--- src/rtl/drum_hit_judge.sv ---
// drum_hit_judge: turns PS/2 drum key presses into hits and grades each hit
// against a note timing window (GREAT / GOOD / MISS). It also keeps the
// running score, the current combo and the max combo.
// Optional build macro: DRUM_AUTOPLAY_EN. When it is defined, key edges are
// ignored and every open window is judged GREAT at its centre tick.
module drum_hit_judge #(
   parameter int TICK_DIV  = 50000,
   parameter int WINDOW_MS = 100,
   parameter int GREAT_LO  = 35,
   parameter int GREAT_HI  = 65,
   parameter int GREAT_PTS = 300,
   parameter int GOOD_PTS  = 100,
   parameter int SCORE_W   = 20,
   parameter int COMBO_W   = 10
) (
   input  logic               CLOCK_50,
   input  logic               reset,
   input  logic               KEYn1,
   input  logic               KEYn2,
   input  logic               KEYn3,
   input  logic               KEYn4,
   input  logic               note_start,
   input  logic               note_type,
   output logic               judge_valid,
   output logic [1:0]         judge_code,
   output logic [SCORE_W-1:0] score,
   output logic [COMBO_W-1:0] combo,
   output logic [COMBO_W-1:0] max_combo,
   output logic               busy
);

   localparam int PRE_W = (TICK_DIV > 1) ? $clog2(TICK_DIV) : 1;
   localparam int MS_W  = $clog2(WINDOW_MS + 1);

   localparam logic [PRE_W-1:0]   PRE_LAST  = PRE_W'(TICK_DIV - 1);
   localparam logic [MS_W-1:0]    MS_END    = MS_W'(WINDOW_MS);
   localparam logic [MS_W-1:0]    MS_GLO    = MS_W'(GREAT_LO);
   localparam logic [MS_W-1:0]    MS_GHI    = MS_W'(GREAT_HI);
   localparam logic [SCORE_W:0]   PTS_GREAT = (SCORE_W + 1)'(GREAT_PTS);
   localparam logic [SCORE_W:0]   PTS_GOOD  = (SCORE_W + 1)'(GOOD_PTS);

   localparam logic [1:0] C_GREAT = 2'b01;
   localparam logic [1:0] C_GOOD  = 2'b10;
   localparam logic [1:0] C_MISS  = 2'b11;

   typedef enum logic [1:0] {S_IDLE = 2'd0, S_OPEN = 2'd1, S_RESULT = 2'd2} state_t;

   state_t             r_state, w_state_nxt;
   logic [3:0]         r_k_s1, r_k_s2, r_k_h;
   logic [3:0]         w_keys, w_fall;
   logic               w_don_hit, w_ka_hit, w_auto;
   logic               w_hit_ok, w_hit_bad, w_in_great;
   logic [PRE_W-1:0]   r_pre;
   logic [MS_W-1:0]    r_ms;
   logic               w_tick;
   logic               r_type, r_pend_vld, r_pend_type;
   logic [1:0]         r_code, w_code_nxt;
   logic               w_open, w_open_type, w_judge, w_pend_wr, w_pend_pop;
   logic [SCORE_W-1:0] r_score;
   logic [COMBO_W-1:0] r_combo, r_max, w_combo_inc;
   logic [SCORE_W:0]   w_pts;

   // Saturating score addition: clamps at the all-ones value of the score.
   function automatic logic [SCORE_W-1:0] sat_add_score(input logic [SCORE_W-1:0] a,
                                                        input logic [SCORE_W:0]   b);
      logic [SCORE_W+1:0] s;
      s = {2'b00, a} + {1'b0, b};
      if (s > {2'b00, {SCORE_W{1'b1}}}) return {SCORE_W{1'b1}};
      return s[SCORE_W-1:0];
   endfunction

   // Saturating combo increment: holds at the all-ones value.
   function automatic logic [COMBO_W-1:0] sat_inc_combo(input logic [COMBO_W-1:0] a);
      if (&a) return a;
      return a + 1'b1;
   endfunction

   assign w_keys = {KEYn4, KEYn3, KEYn2, KEYn1};
   assign w_fall = r_k_h & ~r_k_s2;

`ifdef DRUM_AUTOPLAY_EN
   assign w_don_hit = 1'b0;
   assign w_ka_hit  = 1'b0;
   assign w_auto    = (r_ms == MS_W'((GREAT_LO + GREAT_HI) / 2));
`else
   assign w_don_hit = w_fall[1] | w_fall[2];
   assign w_ka_hit  = w_fall[0] | w_fall[3];
   assign w_auto    = 1'b0;
`endif

   // A simultaneous don+ka press counts as a correct hit for either note type.
   assign w_hit_ok   = r_type ? w_ka_hit  : w_don_hit;
   assign w_hit_bad  = r_type ? w_don_hit : w_ka_hit;
   assign w_in_great = (r_ms >= MS_GLO) && (r_ms <= MS_GHI);
   assign w_tick     = (r_pre == PRE_LAST);

   // Two-flop synchronizer plus history flop per key; released keys read as 1.
   always_ff @(posedge CLOCK_50) begin
      if (reset) begin
         r_k_s1 <= 4'hF;
         r_k_s2 <= 4'hF;
         r_k_h  <= 4'hF;
      end else begin
         r_k_s1 <= w_keys;
         r_k_s2 <= r_k_s1;
         r_k_h  <= r_k_s2;
      end
   end

   // Millisecond prescaler and in-window tick count; both restart on window open.
   always_ff @(posedge CLOCK_50) begin
      if (reset || w_open) begin
         r_pre <= '0;
         r_ms  <= '0;
      end else begin
         r_pre <= w_tick ? '0 : r_pre + 1'b1;
         if (w_tick && (r_state == S_OPEN) && (r_ms != MS_END)) r_ms <= r_ms + 1'b1;
      end
   end

   // State register.
   always_ff @(posedge CLOCK_50) begin
      if (reset) r_state <= S_IDLE;
      else       r_state <= w_state_nxt;
   end

   // Next state, window open/pending control and judgment outputs.
   always_comb begin
      w_state_nxt = r_state;
      w_open      = 1'b0;
      w_open_type = note_type;
      w_judge     = 1'b0;
      w_code_nxt  = r_code;
      w_pend_wr   = 1'b0;
      w_pend_pop  = 1'b0;
      judge_valid = 1'b0;
      judge_code  = 2'b00;
      case (r_state)
         S_IDLE: begin
            if (note_start) begin
               w_open      = 1'b1;
               w_state_nxt = S_OPEN;
            end
         end
         S_OPEN: begin
            w_pend_wr = note_start;
            if (w_hit_ok) begin
               w_judge     = 1'b1;
               w_code_nxt  = w_in_great ? C_GREAT : C_GOOD;
               w_state_nxt = S_RESULT;
            end else if (w_hit_bad || (r_ms == MS_END)) begin
               w_judge     = 1'b1;
               w_code_nxt  = C_MISS;
               w_state_nxt = S_RESULT;
            end else if (w_auto) begin
               w_judge     = 1'b1;
               w_code_nxt  = C_GREAT;
               w_state_nxt = S_RESULT;
            end
         end
         S_RESULT: begin
            judge_valid = 1'b1;
            judge_code  = r_code;
            if (r_pend_vld) begin
               // Pop the waiting note; a same-cycle note_start refills the slot.
               w_open      = 1'b1;
               w_open_type = r_pend_type;
               w_pend_pop  = 1'b1;
               w_pend_wr   = note_start;
               w_state_nxt = S_OPEN;
            end else if (note_start) begin
               w_open      = 1'b1;
               w_state_nxt = S_OPEN;
            end else begin
               w_state_nxt = S_IDLE;
            end
         end
         default: w_state_nxt = S_IDLE;
      endcase
   end

   // Open-note type, latched judgment and the 1-deep pending note slot.
   always_ff @(posedge CLOCK_50) begin
      if (reset) begin
         r_type      <= 1'b0;
         r_code      <= 2'b00;
         r_pend_vld  <= 1'b0;
         r_pend_type <= 1'b0;
      end else begin
         if (w_open)  r_type <= w_open_type;
         if (w_judge) r_code <= w_code_nxt;
         if (w_pend_wr) begin
            r_pend_vld  <= 1'b1;
            r_pend_type <= note_type;
         end else if (w_pend_pop) begin
            r_pend_vld  <= 1'b0;
         end
      end
   end

   assign w_combo_inc = sat_inc_combo(r_combo);
   assign w_pts       = (r_code == C_GREAT) ? PTS_GREAT : PTS_GOOD;

   // Score, combo and max combo update during the RESULT cycle.
   always_ff @(posedge CLOCK_50) begin
      if (reset) begin
         r_score <= '0;
         r_combo <= '0;
         r_max   <= '0;
      end else if (r_state == S_RESULT) begin
         if (r_code == C_MISS) begin
            r_combo <= '0;
         end else begin
            r_score <= sat_add_score(r_score, w_pts);
            r_combo <= w_combo_inc;
            if (w_combo_inc > r_max) r_max <= w_combo_inc;
         end
      end
   end

   assign score     = r_score;
   assign combo     = r_combo;
   assign max_combo = r_max;
   assign busy      = (r_state != S_IDLE) | r_pend_vld;

endmodule
--- config.mk ---
export PLATFORM = ihp-sg13g2
export DESIGN_NAME = drum_hit_judge
export DESIGN_NICKNAME = d
export VERILOG_FILES = /design/src/rtl/drum_hit_judge.sv
export SDC_FILE = /design/constraint.sdc
export NUM_CORES = 1
export LEC_CHECK = 0
export BUFFER_PORTS_ARGS = -buffer_cell sg13g2_buf_2
export CAP_MARGIN = 10
export CORE_MARGIN = 18
export CORE_UTILIZATION = 40
export DETAILED_ROUTE_END_ITERATION = 6
export GPL_TIMING_DRIVEN = 1
export SLEW_MARGIN = 10
export SYNTH_ARGS = -nofsm -noshare
export SYNTH_HDL_FRONTEND = slang
export SYNTH_SLANG_ARGS = --single-unit
--- constraint.sdc ---
create_clock -name CLOCK_50 -period 2.4 [get_ports CLOCK_50]
set_clock_uncertainty 0.2 [all_clocks]
set_input_delay 0.24 -clock CLOCK_50 [delete_from_list [all_inputs] [get_ports CLOCK_50]]
set_output_delay 0.24 -clock CLOCK_50 [all_outputs]
set_load 0.005 [all_outputs]
Word-level counts from Yosys, hierarchy flattened
Index checks and enable logic that the tools add are counted.

Register bits: 82. Bits in latches: 0. Memory bits (writable): 0. Memory bits (read-only): 0. Input port bits: 8. Output and inout bits: 44. Logic and storage cells: 89. Memories: 0.

Add/sub/neg operators: 4. Multipliers: 0. Div/mod/pow operators: 0. Magnitude comparators: 4. Equal/unequal tests: 9. Shifts and indexed selects: 0. Muxes and demuxes: 38. Bitwise operators: 6. Reduce and logical (&&, ||, !) cells: 15.

Operator list (number): $mux W20 (2); $mux W10 (3); $mux W1 (22); $add A20 B9 Y21 (1); $gt A21 B20 Y1 const B (1); $add A16 B1 Y16 const B (1); $eq A16 B16 Y1 const B (1); $mux W2 (7); $add A10 B1 Y10 const B (1); $gt A10 B10 Y1 (1); $reduce_and A10 Y1 (1); $mux W9 (1); $add A7 B1 Y7 const B (1); $eq A7 B7 Y1 const B (1); $ge A7 B6 Y1 const B (1); $le A7 B7 Y1 const B (1); $ne A7 B7 Y1 const B (1); $pmux W2 S3 (1); $reduce_and A3 Y1 (2); $reduce_bool A2 Y1 (3); $and A4 B4 Y4 (1); $eq A2 B1 Y1 const B (2); $eq A2 B2 Y1 const B (2); $not A4 Y4 (1); 10 further kinds (17).

Longest topological paths before layout
Gate-level depths: netlist (run 1).

Depth in word-level cells: 9. Mapped depth: 11. Gate-level depth less buffers: 8.

Worst setup path after synthesis (run 1)
OpenSTA, ideal clock, no wires.

Path kind: register to register. From: register r_combo[3], in the netlist combo[3]. To: register r_max[0], in the netlist max_combo[0]. Setup time: 118 ps. Data arrival time: 1440 ps. Required time: 2082 ps. Setup slack: 642 ps. Stages on the path, launching flop included: 12. Buffers on the path: 3. Period minus slack after synthesis: 1758 ps. Cells stage by stage: dfrbpq_1 > buf_8 > and4_1 > buf_4 > nand3_1 > mux2_1 > nor2b_1 > nor4_1 > nor4_1 > or2_2 > buf_8 > mux2_1.

Cells in the longest elaborated chain, start to end: 5. Elaborated cells on any way between the ends: 7. Classes of those cells: add/sub: 1; order compare: 1; mux: 3; reduce/logical: 2.

Ends and longest elaborated chain: start, declared (RTL line 60) `logic [COMBO_W-1:0] r_combo, r_max, w_combo_inc;`; start signal, assigned (RTL line 215) `r_combo <= w_combo_inc;`; branches (longest 2 deep; another with $add A10 B1 Y10); $mux W10 (*) (RTL line 75) `return a + 1'b1;`; $gt A10 B10 Y1 (RTL line 216) `if (w_combo_inc > r_max) r_max <= w_combo_inc;`; $reduce_and A3 Y1 (no source line); end signal, assigned (RTL line 216); end, declared (RTL line 60).

Every way passes the cells marked *. The select of a mux whose other input is x is not followed. A chain may end at the register's enable or synchronous reset.

Worst setup path after layout (run 1)
From: register r_combo[0], in the netlist combo[0]. To: register r_max[2], in the netlist max_combo[2].

Same word-level chain as after synthesis.

==> reports/qor.yml, run 1 <==
run_status:
  status: "complete, but fails checks"
  violations: "fanout limit"
routing:
  drt_iter0_markers: 165
  num_vias: 3559
  drt_pre_antenna_iters: 4
  routedWlPerCell_um: 20.3
  drtAntennaViolNets: 0
  wl_mm: 13.3
  via_per_inst: 5.41
  drcViolationCount: 0
clocking:
  cts_sinks: 81
  numCtsBuffers: 17
  cts_resized: 0
  tritoncts: "done"
  cts.clk_slew.worst_paths_ns: 0.03
  clk-insertion-delay-late_ns: 0.30
  clock_path_buffers: 2
  cts.root.buffer_cell: "buf_8"
  htree_levels: 4
  cts_setup_buffers: 0
  ctsHoldBuffers: 5
yosys:
  synth_simple_gate_area_frac: 0.224
  yosysUniqueCellTypes: 32
  ys_ff_latch: 81
  synth-main-ff-cell: "dfrbpq_1"
  yosysWarningCount: 1
  ys_seq_area_frac: 0.492
  synth_commonest_cells: "dfrbpq_1, nor2_1, a21oi_1"
  synth_cells: 499
  yosysMostFrequentCell: "dfrbpq_1"
  synthTopCellsByArea: "dfrbpq_1, a21oi_1, nor2_1"
  synth_comb_area_leader: "simple AND/OR/NAND/NOR gates"
  synth_xor_area_frac: 0.0594
  synth_top_area_share: 0.492
  syn_area_per_cell_um2: 16.1
  yosys.area.top_type: "dfrbpq_1"
  synth_area_um2: 8060
  synth_compound_area_frac: 0.126
  synthMuxAreaShare: 0.0315
worst_setup_path:
  crit_path_cell_trace: "and4_1 -> nand4_1 -> a21oi_1 -> nor4_1 -> nor4_1 -> nor4_1 -> or2_2 -> buf_1 -> mux2_1"
  critPathArrivalTime_ns: 2.04
  worst-setup-path-type: "register to register"
  crit_top_cell: "nor4_1"
  r2r-start: "combo[0]$_SDFFE_PP0P_"
  critical_path.max_fanout: 7
  cpMaxStageDelayCell: "nand4_1"
  crit_path_start: "combo[0]$_SDFFE_PP0P_"
  critPathLaunchType: "register"
  crit_path_end_kind: "register"
  reg2reg_slack_ns: 0.33
  crit_path_end: "max_combo[2]$_SDFFE_PP0P_"
  worst-r2r-cell-count: 9
  slowest_delay_ns: 0.28
  worstPathRequired_ns: 2.37
  r2r-end: "max_combo[2]$_SDFFE_PP0P_"
sta:
  drv_fanout: 1
  rsz0062_at_grt: "no"
  final.min_clock_period_ns: 2.07
  fin_crit_sh: 0.863
  fmax_ghz: 0.483
  hold_viol: 0
  slew_viol_final: 0
  worst_pin_slew_ns: 0.305
  slew_headroom: 0.878
  fin_tns_setup_ns: 0
  setup_viol: 0
floorplanning:
  start_util: 0.407
  tap-cell-count: 0
  core_um2: 19800
  die_w_um: 178
  num_rows: 37
  fp.dieH_um: 178
  ioPinCount: 52
  die_area_um2: 31700
place:
  dp.cells: 621
  port_buffers: 51
  gp_congestion: 0.479
  dp_hpwl_mm: 10.2
grt:
  grt_pass1_vias: 3568
  grt_max_degree: 17
  grt_usage: 0.0588
  antenna_found_initial: 0
  overflow: 0
  grt_pass1_wl_mm: 21.5
cells_and_area:
  layout.nets: 653
  antenna_cells: 0
  drive_gt1_frac: 0.108
  finalNonFillerCells: 658
  area_delta_synth_final_pct: 22.1
job:
  max_cap_viol_count: 0
pwr:
  leakagePower_nw: 675
  power_density_nw_per_um2: 345
  total_power_mw: 3.40
  ir_worst_vdd_uv: 8300
hold_path:
  hold_path.class: "input port to register"
registers in the layout, indices dropped and copies added, names as in the netlist, 2 cells and up:
signal	count
r_k_s2	4
r_code	2
r_pre	16
max_combo	10
score	19
combo	10
r_ms	7
r_k_h	4
r_k_s1	4
r_state	2
worst max-delay path: cells and delay by family, from the launching register on:
kind            cells  cell delay (ns)
mux                 1             0.16
buf+inv             1             0.16
flops               1             0.24
simple gates        6             1.04
compound gates      1             0.14
worst min path at each step:
stage                              start                   endpoint  slack (ns)  depth (start not counted)
global placement    r_k_s1[0]$_SDFF_PP1_       r_k_s2[0]$_SDFF_PP1_        0.07                          1
finish                             reset  max_combo[0]$_SDFFE_PP0P_        0.03                          3
global route                   note_type        r_type$_SDFFE_PP0P_        0.02                          4
floorplan           r_k_s2[0]$_SDFF_PP1_        r_k_h[0]$_SDFF_PP1_        0.06                          2
detailed placement  r_k_s1[1]$_SDFF_PP1_       r_k_s2[1]$_SDFF_PP1_        0.07                          1
CTS                                reset  max_combo[3]$_SDFFE_PP0P_        0.02                          3
cell type report:
class	instances	area, um2
multi-input combinational	353	3550
sequential	81	3970
tie	81	588
timing repair buffer	87	769
inverter	24	131
fill	1145	9970
clock buffer	17	749
clock inverter	15	81.6
power breakdown:
group / switching (mW) / internal [mW]
Combinational: 0.0588 / 0.0379
Sequential: 0.0107 / 1.83
Clock: 0.441 / 1.01
stage by stage:
step	instance area (um2)	utilization	setup WS, ns	hold WS [ns]
after floorplan	8640	-	0.642	0.0610
after global placement	8930	0.451	0.442	0.0678
after detailed placement	8930	0.451	0.392	0.0692
after CTS	9840	0.497	0.348	0.0165
after global routing	9840	0.497	0.128	0.0246
final	9840	0.497	0.328	0.0289
placed cells by master, fill, tap and decap left out, drive strengths merged:
| master | instances |
|---|---|
| nand3 | 14 |
| tiehi | 81 |
| dlygate4sd3 | 5 |
| xor2 | 16 |
| a21oi | 49 |
| xnor2 | 17 |
| buf | 99 |
| or3 | 1 |
| nor2 | 57 |
| inv | 39 |
| and2 | 16 |
| nor4 | 4 |
| nand2 | 31 |
| a221oi | 6 |
| nor3 | 15 |
| and3 | 7 |
| a22oi | 13 |
| and4 | 10 |
| or2 | 12 |
| nand3b | 1 |
| nand2b | 11 |
| o21ai | 29 |
| nand4 | 9 |
| mux2 | 14 |
| dfrbpq | 81 |
| a21o | 6 |
| nor2b | 15 |
kinds of logic after synthesis:
group,after synthesis
buffers and inverters,64
other,1
multiplexers,14
XOR/XNOR,33
AND/OR/NAND/NOR,203
AO/OA/AOI/OAI,103
flip-flops,81
metal layers:
layer	routed length [um]	track usage	vias up
Metal5	0	0	-
Metal4	347	0	0
Metal3	5510	0.0900	62
Metal2	7470	0.152	1516
Metal1	-	-	1981
No activity file was read; power rests on OpenSTA's default activity.
==> inputs of run 2 (changes only) <==
ABC_AREA = 1   (was not set)
==> run 2 against run 1 <==
The run still ends with fanout limit unresolved. Via count fell by 4.2%. Synthesized cell count rose by 0.80%. Wire length fell by 8.8%. Combinational power rose by 43%. Sequential power barely moved. Die area fell by 3.9%. Global-route usage fell by 0.22 points. Worst setup slack got worse by 0.096 ns. Sequential cell count did not move. Critical path type unchanged.
==> reports/qor.yml, run 2 <==
worst_setup_path:
  critPathTopFamily: "simple AND/OR/NAND/NOR gates"
  crit_path_cell_trace: "nand3_1 -> nor3_2 -> nand4_1 -> nor3_2 -> nor3_1 -> nor2_2 -> nand2_2 -> nand2_2 -> nand2_2 -> nand2_2 -> nand2_2 -> nand2_2 -> nand2_2 -> nand2_2 -> buf_1 -> nand3_1 -> nand2_1 -> nor2b_2"
  cpMaxStageDelayCell: "dfrbpq_1"
  cp_num_buf_inv: 1  # unchanged
  worst-setup-path-type: "register to register"
  critical_path.max_fanout: 8  # +1
  r2r-end: "max_combo[2]$_SDFFE_PP0P_"
  crit_top_cell: "nand2_2"
  critPathLaunchType: "register"
  worst-r2r-cell-count: 18  # +9
  worstPathRequired_ns: 2.43  # +0.06 ns
  reg2reg_slack_ns: 0.23  # -0.10 ns
  crit_path_end_kind: "register"
  r2r-start: "combo[2]$_SDFFE_PP0P_"
  slowest_delay_ns: 0.28  # about the same
  critPathArrivalTime_ns: 2.19  # +0.15 ns
clocking:
  cts_sinks: 81  # unchanged
  cts.root.buffer_cell: "buf_4"
  cts_resized: 0  # unchanged
  ctsHoldBuffers: 8  # +3
  cts_setup_buffers: 0  # unchanged
  numCtsBuffers: 17  # unchanged
  htree_levels: 4  # unchanged
  tritoncts: "done"
  cts.clk_slew.worst_paths_ns: 0.03  # about the same
  clock_path_buffers: 2  # unchanged
  clk-insertion-delay-late_ns: 0.34  # +0.04 ns
cells_and_area:
  n_fill_cell: 1142  # -0.26%
  layout.nets: 672  # +2.9%
  multi_input_area_um2: 3050  # -14%
  largest_reg_flops: 19  # unchanged
  antenna_cells: 0  # unchanged
  layout_commonest_cell: "inv_1"
  mostFrequentLayoutCells: "inv_1, dfrbpq_1, tiehi, nand2_1, nor2_1"
  regArea_um2: 3970  # unchanged
  area_delta_synth_final_pct: 21.1
  drive_gt1_frac: 0.186  # +0.0782
  post-route-util: 0.495  # -0.00159
place:
  dp_hpwl_mm: 9.66  # -5.7%
  port_buffers: 51  # unchanged
  place_ws_ns: 0.243  # -0.149 ns
  gp_congestion: 0.483  # +0.88%
floorplanning:
  start_util: 0.409  # +0.00215
  num_rows: 36  # -2.7%
  die_area_um2: 30400  # -3.9%
  tap-cell-count: 0  # unchanged
  die_w_um: 174  # -2.0%
  fp.dieH_um: 174  # -2.0%
  ioPinCount: 52  # unchanged
  core_um2: 18700  # -5.3%
routing:
  drt_iter0_markers: 131  # -21%
  drcViolationCount: 0  # unchanged
  wl_metal2_mm: 7.01  # -6.2%
  wl_metal3_mm: 5.08  # -7.8%
  wl_metal4_um: 61  # -82%
  drt_pre_antenna_iters: 4  # unchanged
  routedWlPerCell_um: 17.9  # -11%
  wl_mm: 12.2  # -8.8%
  via_per_inst: 5.04  # -6.9%
  drtAntennaViolNets: 0  # unchanged
  num_vias: 3409  # -4.2%
job:
  max_cap_viol_count: 0  # unchanged
yosys:
  syn_area_per_cell_um2: 15.2  # -5.6%
  ys_ff_latch: 81  # unchanged
  synth_area_um2: 7670  # -4.8%
  synth_top_area_share: 0.518  # +0.0251
  yosys.area.top_type: "dfrbpq_1"
  ys_seq_area_frac: 0.518  # +0.0251
  yosysWarningCount: 1  # unchanged
  synth-main-ff-cell: "dfrbpq_1"
  synthTopCellsByArea: "dfrbpq_1, nand2_1, inv_1"
  synth_cells: 503  # +0.80%
  yosysUniqueCellTypes: 32  # unchanged
  synth_commonest_cells: "dfrbpq_1, inv_1, nand2_1"
  yosysMostFrequentCell: "dfrbpq_1"
grt:
  overflow: 0  # unchanged
  grt_usage: 0.0566  # -0.00217
  grt_max_degree: 17  # unchanged
  grt_pass1_vias: 3443  # -3.5%
  antenna_found_initial: 0  # unchanged
  grt_pass1_wl_mm: 20.1  # -6.6%
hold_path:
  hold_path.class: "register to register"
  hold_depth: 1  # -2
  min_from: "r_k_s1[0]$_SDFF_PP1_"
  holdPathEnd: "r_k_s2[0]$_SDFF_PP1_"
sta:
  final.min_clock_period_ns: 2.17  # +0.0955 ns
  setup_viol: 0  # unchanged
  worst_pin_slew_ns: 0.252  # -0.0524 ns
  fin_crit_sh: 0.903  # +0.0398
  drv_fanout: 1  # unchanged
  fin_tns_setup_ns: 0  # unchanged
  fmax_ghz: 0.461  # -4.4%
  hold_viol: 0  # unchanged
  slew_viol_final: 0  # unchanged
  rsz0062_at_grt: "no"
  slew_headroom: 0.899  # +0.0209
  setup_ws_ns: 0.233  # -0.0955 ns
run_status:
  violations: "fanout limit"
  status: "complete, but fails checks"
pwr:
  ir_worst_vdd_uv: 7790  # -6.0%
  power_density_nw_per_um2: 309  # -10%
  leakagePower_nw: 627  # -7.1%
[run 2: stage by stage]
step	power [mW]	std cells	hold slack [ns]	area, um2
after detailed placement	1.99	637	0.0570	8680
final	2.87	677	0.0647	9280
after global placement	1.99	637	0.0540	8680
after global routing	2.98	677	0.0812	9280
after floorplan	1.97	583	0.0463	8250
after CTS	2.90	677	0.0669	9280
[run 2: kinds of logic after synthesis]
group | after synthesis | synth area share
and+or+nand+nor | 244 | 0.282
buffers and inverters | 98 | 0.0838
xor gates and xnor gates | 18 | 0.0341
DFF | 81 | 0.518
AOI/OAI and AO/OA | 61 | 0.0816
other | 1 | 0.000947
[run 2: power by group]
group | switching, mW | total [mW] | internal, mW
sequential | 0.00953 | 1.84 | 1.84
combinational | 0.0834 | 0.138 | 0.0549
clock | 0.367 | 0.889 | 0.522
[run 2: how the worst max path moves through the flow]
stage	from	endpoint	slack, ns	cells past startpoint
final	combo[2]$_SDFFE_PP0P_	max_combo[2]$_SDFFE_PP0P_	0.23	18
after CTS	combo[2]$_SDFFE_PP0P_	max_combo[0]$_SDFFE_PP0P_	0.23	21
after global placement	combo[2]$_SDFFE_PP0P_	max_combo[1]$_SDFFE_PP0P_	0.32	18
after floorplan	combo[0]$_SDFFE_PP0P_	max_combo[0]$_SDFFE_PP0P_	0.58	20
after detailed placement	combo[2]$_SDFFE_PP0P_	max_combo[0]$_SDFFE_PP0P_	0.24	18
after global routing	r_code[1]$_SDFFE_PP0P_	score[7]$_SDFFE_PP0P_	0.04	16
[run 2: layout make-up]
class / instances / share of cell area
timing repair buffer: 77 / 0.0780
sequential: 81 / 0.427
clock inverter: 15 / 0.00880
clock buffer: 17 / 0.0422
multi-input combinational: 323 / 0.329
tie: 81 / 0.0633
inverter: 83 / 0.0516
[run 2: layer usage]
layer | up-vias | part of all wire | GRT usage
Metal5 | - | 0 | 0
Metal4 | 0 | 0.0050 | 0.000445
Metal3 | 19 | 0.42 | 0.0853
Metal2 | 1473 | 0.58 | 0.148
Metal1 | 1917 | - | -
==> inputs of run 3 (changes only) <==
--- a/config.mk
+++ b/config.mk
@@ -10,2 +10,3 @@
 export CAP_MARGIN = 10
+export CORE_ASPECT_RATIO = 0.8
 export CORE_MARGIN = 18
@@ -14,2 +15,3 @@
 export GPL_TIMING_DRIVEN = 1
+export HOLD_SLACK_MARGIN = 0.05
 export SLEW_MARGIN = 10
--- a/constraint.sdc
+++ b/constraint.sdc
@@ -4,2 +4,2 @@
 set_output_delay 0.24 -clock CLOCK_50 [all_outputs]
-set_load 0.005 [all_outputs]
+set_load 0.01 [all_outputs]
==> run 3 against run 2 <==
The run still ends with fanout limit unresolved. Highest routed layer is now Metal5. Largest power group unchanged. Sequential share of layout area down 1.7 points. Critical path depth rose by 3. Clock power increased by 66%. Non-clock buffer count is 3 higher. Worst setup slack worse by 0.031 ns.
==> reports/qor.yml, run 3 (synthesized netlist as in run 2, its figures left out) <==
run_status:
  status: "complete, but fails checks"
  violations: "fanout limit"
floorplanning:
  ioPinCount: 52  # unchanged
  die_w_um: 191  # +9.4%
  fp.dieH_um: 160  # -8.4%
  num_rows: 32  # -11%
  die_area_um2: 30500  # +0.21%
  tap-cell-count: 0  # unchanged
  start_util: 0.411  # +0.00239
  core_um2: 18600  # -0.58%
routing:
  routedWlPerCell_um: 18.8  # +4.9%
  drt_iter0_markers: 137  # +4.6%
  via_per_inst: 5.12  # +1.6%
  drt_pre_antenna_iters: 4  # unchanged
  drcViolationCount: 0  # unchanged
  wl_mm: 12.8  # +5.4%
  num_vias: 3480  # +2.1%
  drtAntennaViolNets: 0  # unchanged
sta:
  drv_fanout: 1  # unchanged
  setup_viol: 0  # unchanged
  fin_tns_setup_ns: 0  # unchanged
  final.min_clock_period_ns: 2.20  # +0.0305 ns
  slew_headroom: 0.904  # +0.00420
  fmax_ghz: 0.455  # -1.4%
  slew_viol_final: 0  # unchanged
  worst_pin_slew_ns: 0.242  # -0.0105 ns
  setup_ws_ns: 0.202  # -0.0305 ns
  rsz0062_at_grt: "no"
  hold_viol: 0  # unchanged
  fin_crit_sh: 0.916  # +0.0127
worst_setup_path:
  worstPathRequired_ns: 2.37  # -0.06 ns
  critical_path.max_fanout: 8  # unchanged
  worst-setup-path-type: "register to register"
  crit_top_cell: "nand2_2"
  slowest_delay_ns: 0.26  # -0.02 ns
  critPathLaunchType: "register"
  cpMaxStageDelayCell: "dfrbpq_1"
  crit_path_cell_trace: "nand2_2 -> nor3_2 -> nand3_1 -> nor3_2 -> nand3_1 -> buf_1 -> nand2_2 -> nand2_1 -> nand2_2 -> nand2_2 -> nand2_2 -> nand2_2 -> nand2_2 -> nand2_2 -> nand2_2 -> nand2_2 -> nand2_2 -> nand2_2 -> buf_1 -> nand2_1 -> nor2b_2"
  critPathArrivalTime_ns: 2.17  # -0.02 ns
  crit_path_end_kind: "register"
grt:
  metal4_usage: 0.000145  # -0.000300
  use_metal3: 0.0996  # +0.0142
  grt_pass1_vias: 3561  # +3.4%
  grt_busiest_layer: "Metal2"
  overflow: 0  # unchanged
  grt_pass1_wl_mm: 21.0  # +4.6%
  grt_max_degree: 17  # unchanged
  metal2_usage: 0.140  # -0.00802
  grt_usage: 0.0590  # +0.00234
  antenna_found_initial: 0  # unchanged
cells_and_area:
  mostFrequentLayoutCells: "inv_1, dfrbpq_1, tiehi, nand2_1, nor2_1"
  layout_commonest_cell: "inv_1"
  layout.nets: 675  # +0.45%
  largest_reg_flops: 19  # unchanged
  area_delta_synth_final_pct: 26.0
  antenna_cells: 0  # unchanged
  final_area_um2: 9660  # +4.1%
  drive_gt1_frac: 0.185  # -0.000821
pwr:
  power_density_nw_per_um2: 359  # +16%
  ir_worst_vdd_uv: 8640  # +11%
  leakagePower_nw: 614  # -2.0%
job:
  max_cap_viol_count: 0  # unchanged
hold_path:
  hold_path.class: "register to register"
place:
  placed_area_um2: 8690  # about the same
  dp_hpwl_mm: 9.87  # +2.2%
  gp_congestion: 0.472  # -2.3%
  place_ws_ns: 0.226  # -0.0176 ns
  port_buffers: 51  # unchanged
clocking:
  numCtsBuffers: 17  # unchanged
  cts.root.buffer_cell: "buf_8"
  htree_levels: 4  # unchanged
  clock_path_buffers: 2  # unchanged
  cts_resized: 0  # unchanged
  tritoncts: "done"
  clk-insertion-delay-late_ns: 0.29  # -0.05 ns
  cts.clk_slew.worst_paths_ns: 0.03  # about the same
  cts_sinks: 81  # unchanged
-- run 3: timing repair --
action / in CTS / in global routing
setup buffers: 0 / 2
endpoints found under the setup margin: 0 / 1
hold endpoints to repair: 11 / 0
hold buffers: 8 / 0
-- run 3: worst paths after layout --
check                           cells past startpoint                        end                  start  slack (ns)
worst max-delay path                               21  max_combo[0]$_SDFFE_PP0P_  combo[0]$_SDFFE_PP0P_        0.20
worst min-delay path                                1       r_k_s2[2]$_SDFF_PP1_   r_k_s1[2]$_SDFF_PP1_        0.06
worst max register to register                     21  max_combo[0]$_SDFFE_PP0P_  combo[0]$_SDFFE_PP0P_        0.20
worst min register to register                      1       r_k_s2[2]$_SDFF_PP1_   r_k_s1[2]$_SDFF_PP1_        0.06
-- run 3: final cells by class --
cell class	instances	area, um2
Clock buffer	17	749
Tie cell	81	588
Fill cell	1061	8980
Sequential cell	81	3970
Inverter	83	479
Clock inverter	15	81.6
Multi-Input combinational cell	323	3050
Timing Repair Buffer	80	746
-- run 3: power breakdown --
group / total [mW] / internal [mW] / switching, mW
clock network: 1.48 / 1.02 / 0.461
registers: 1.85 / 1.84 / 0.00984
logic: 0.141 / 0.0551 / 0.0860
-- run 3: worst max-delay path: cells and delay by family, from the launching register on --
| kind | cells | cell delay [ns] |
|---|---|---|
| buffers and inverters | 2 | 0.32 |
| DFF | 1 | 0.26 |
| and+or+nand+nor | 19 | 1.30 |
-- run 3: per-layer routing --
metal | share of wire | routed length, um
Metal2 | 0.53 | 6720
Metal3 | 0.45 | 5770
Metal4 | 0.024 | 303
Metal5 | 0.00016 | 2
-- run 3: through the flow --
stage | power, mW | cells | hold slack (ns) | utilization
after floorplan | 1.97 | 583 | 0.0463 | -
after global placement | 1.99 | 638 | 0.0567 | 0.466
after detailed placement | 2.00 | 638 | 0.0575 | 0.466
after CTS | 3.50 | 678 | 0.0653 | 0.518
after global routing | 3.57 | 680 | 0.0741 | 0.518
final | 3.47 | 680 | 0.0627 | 0.518
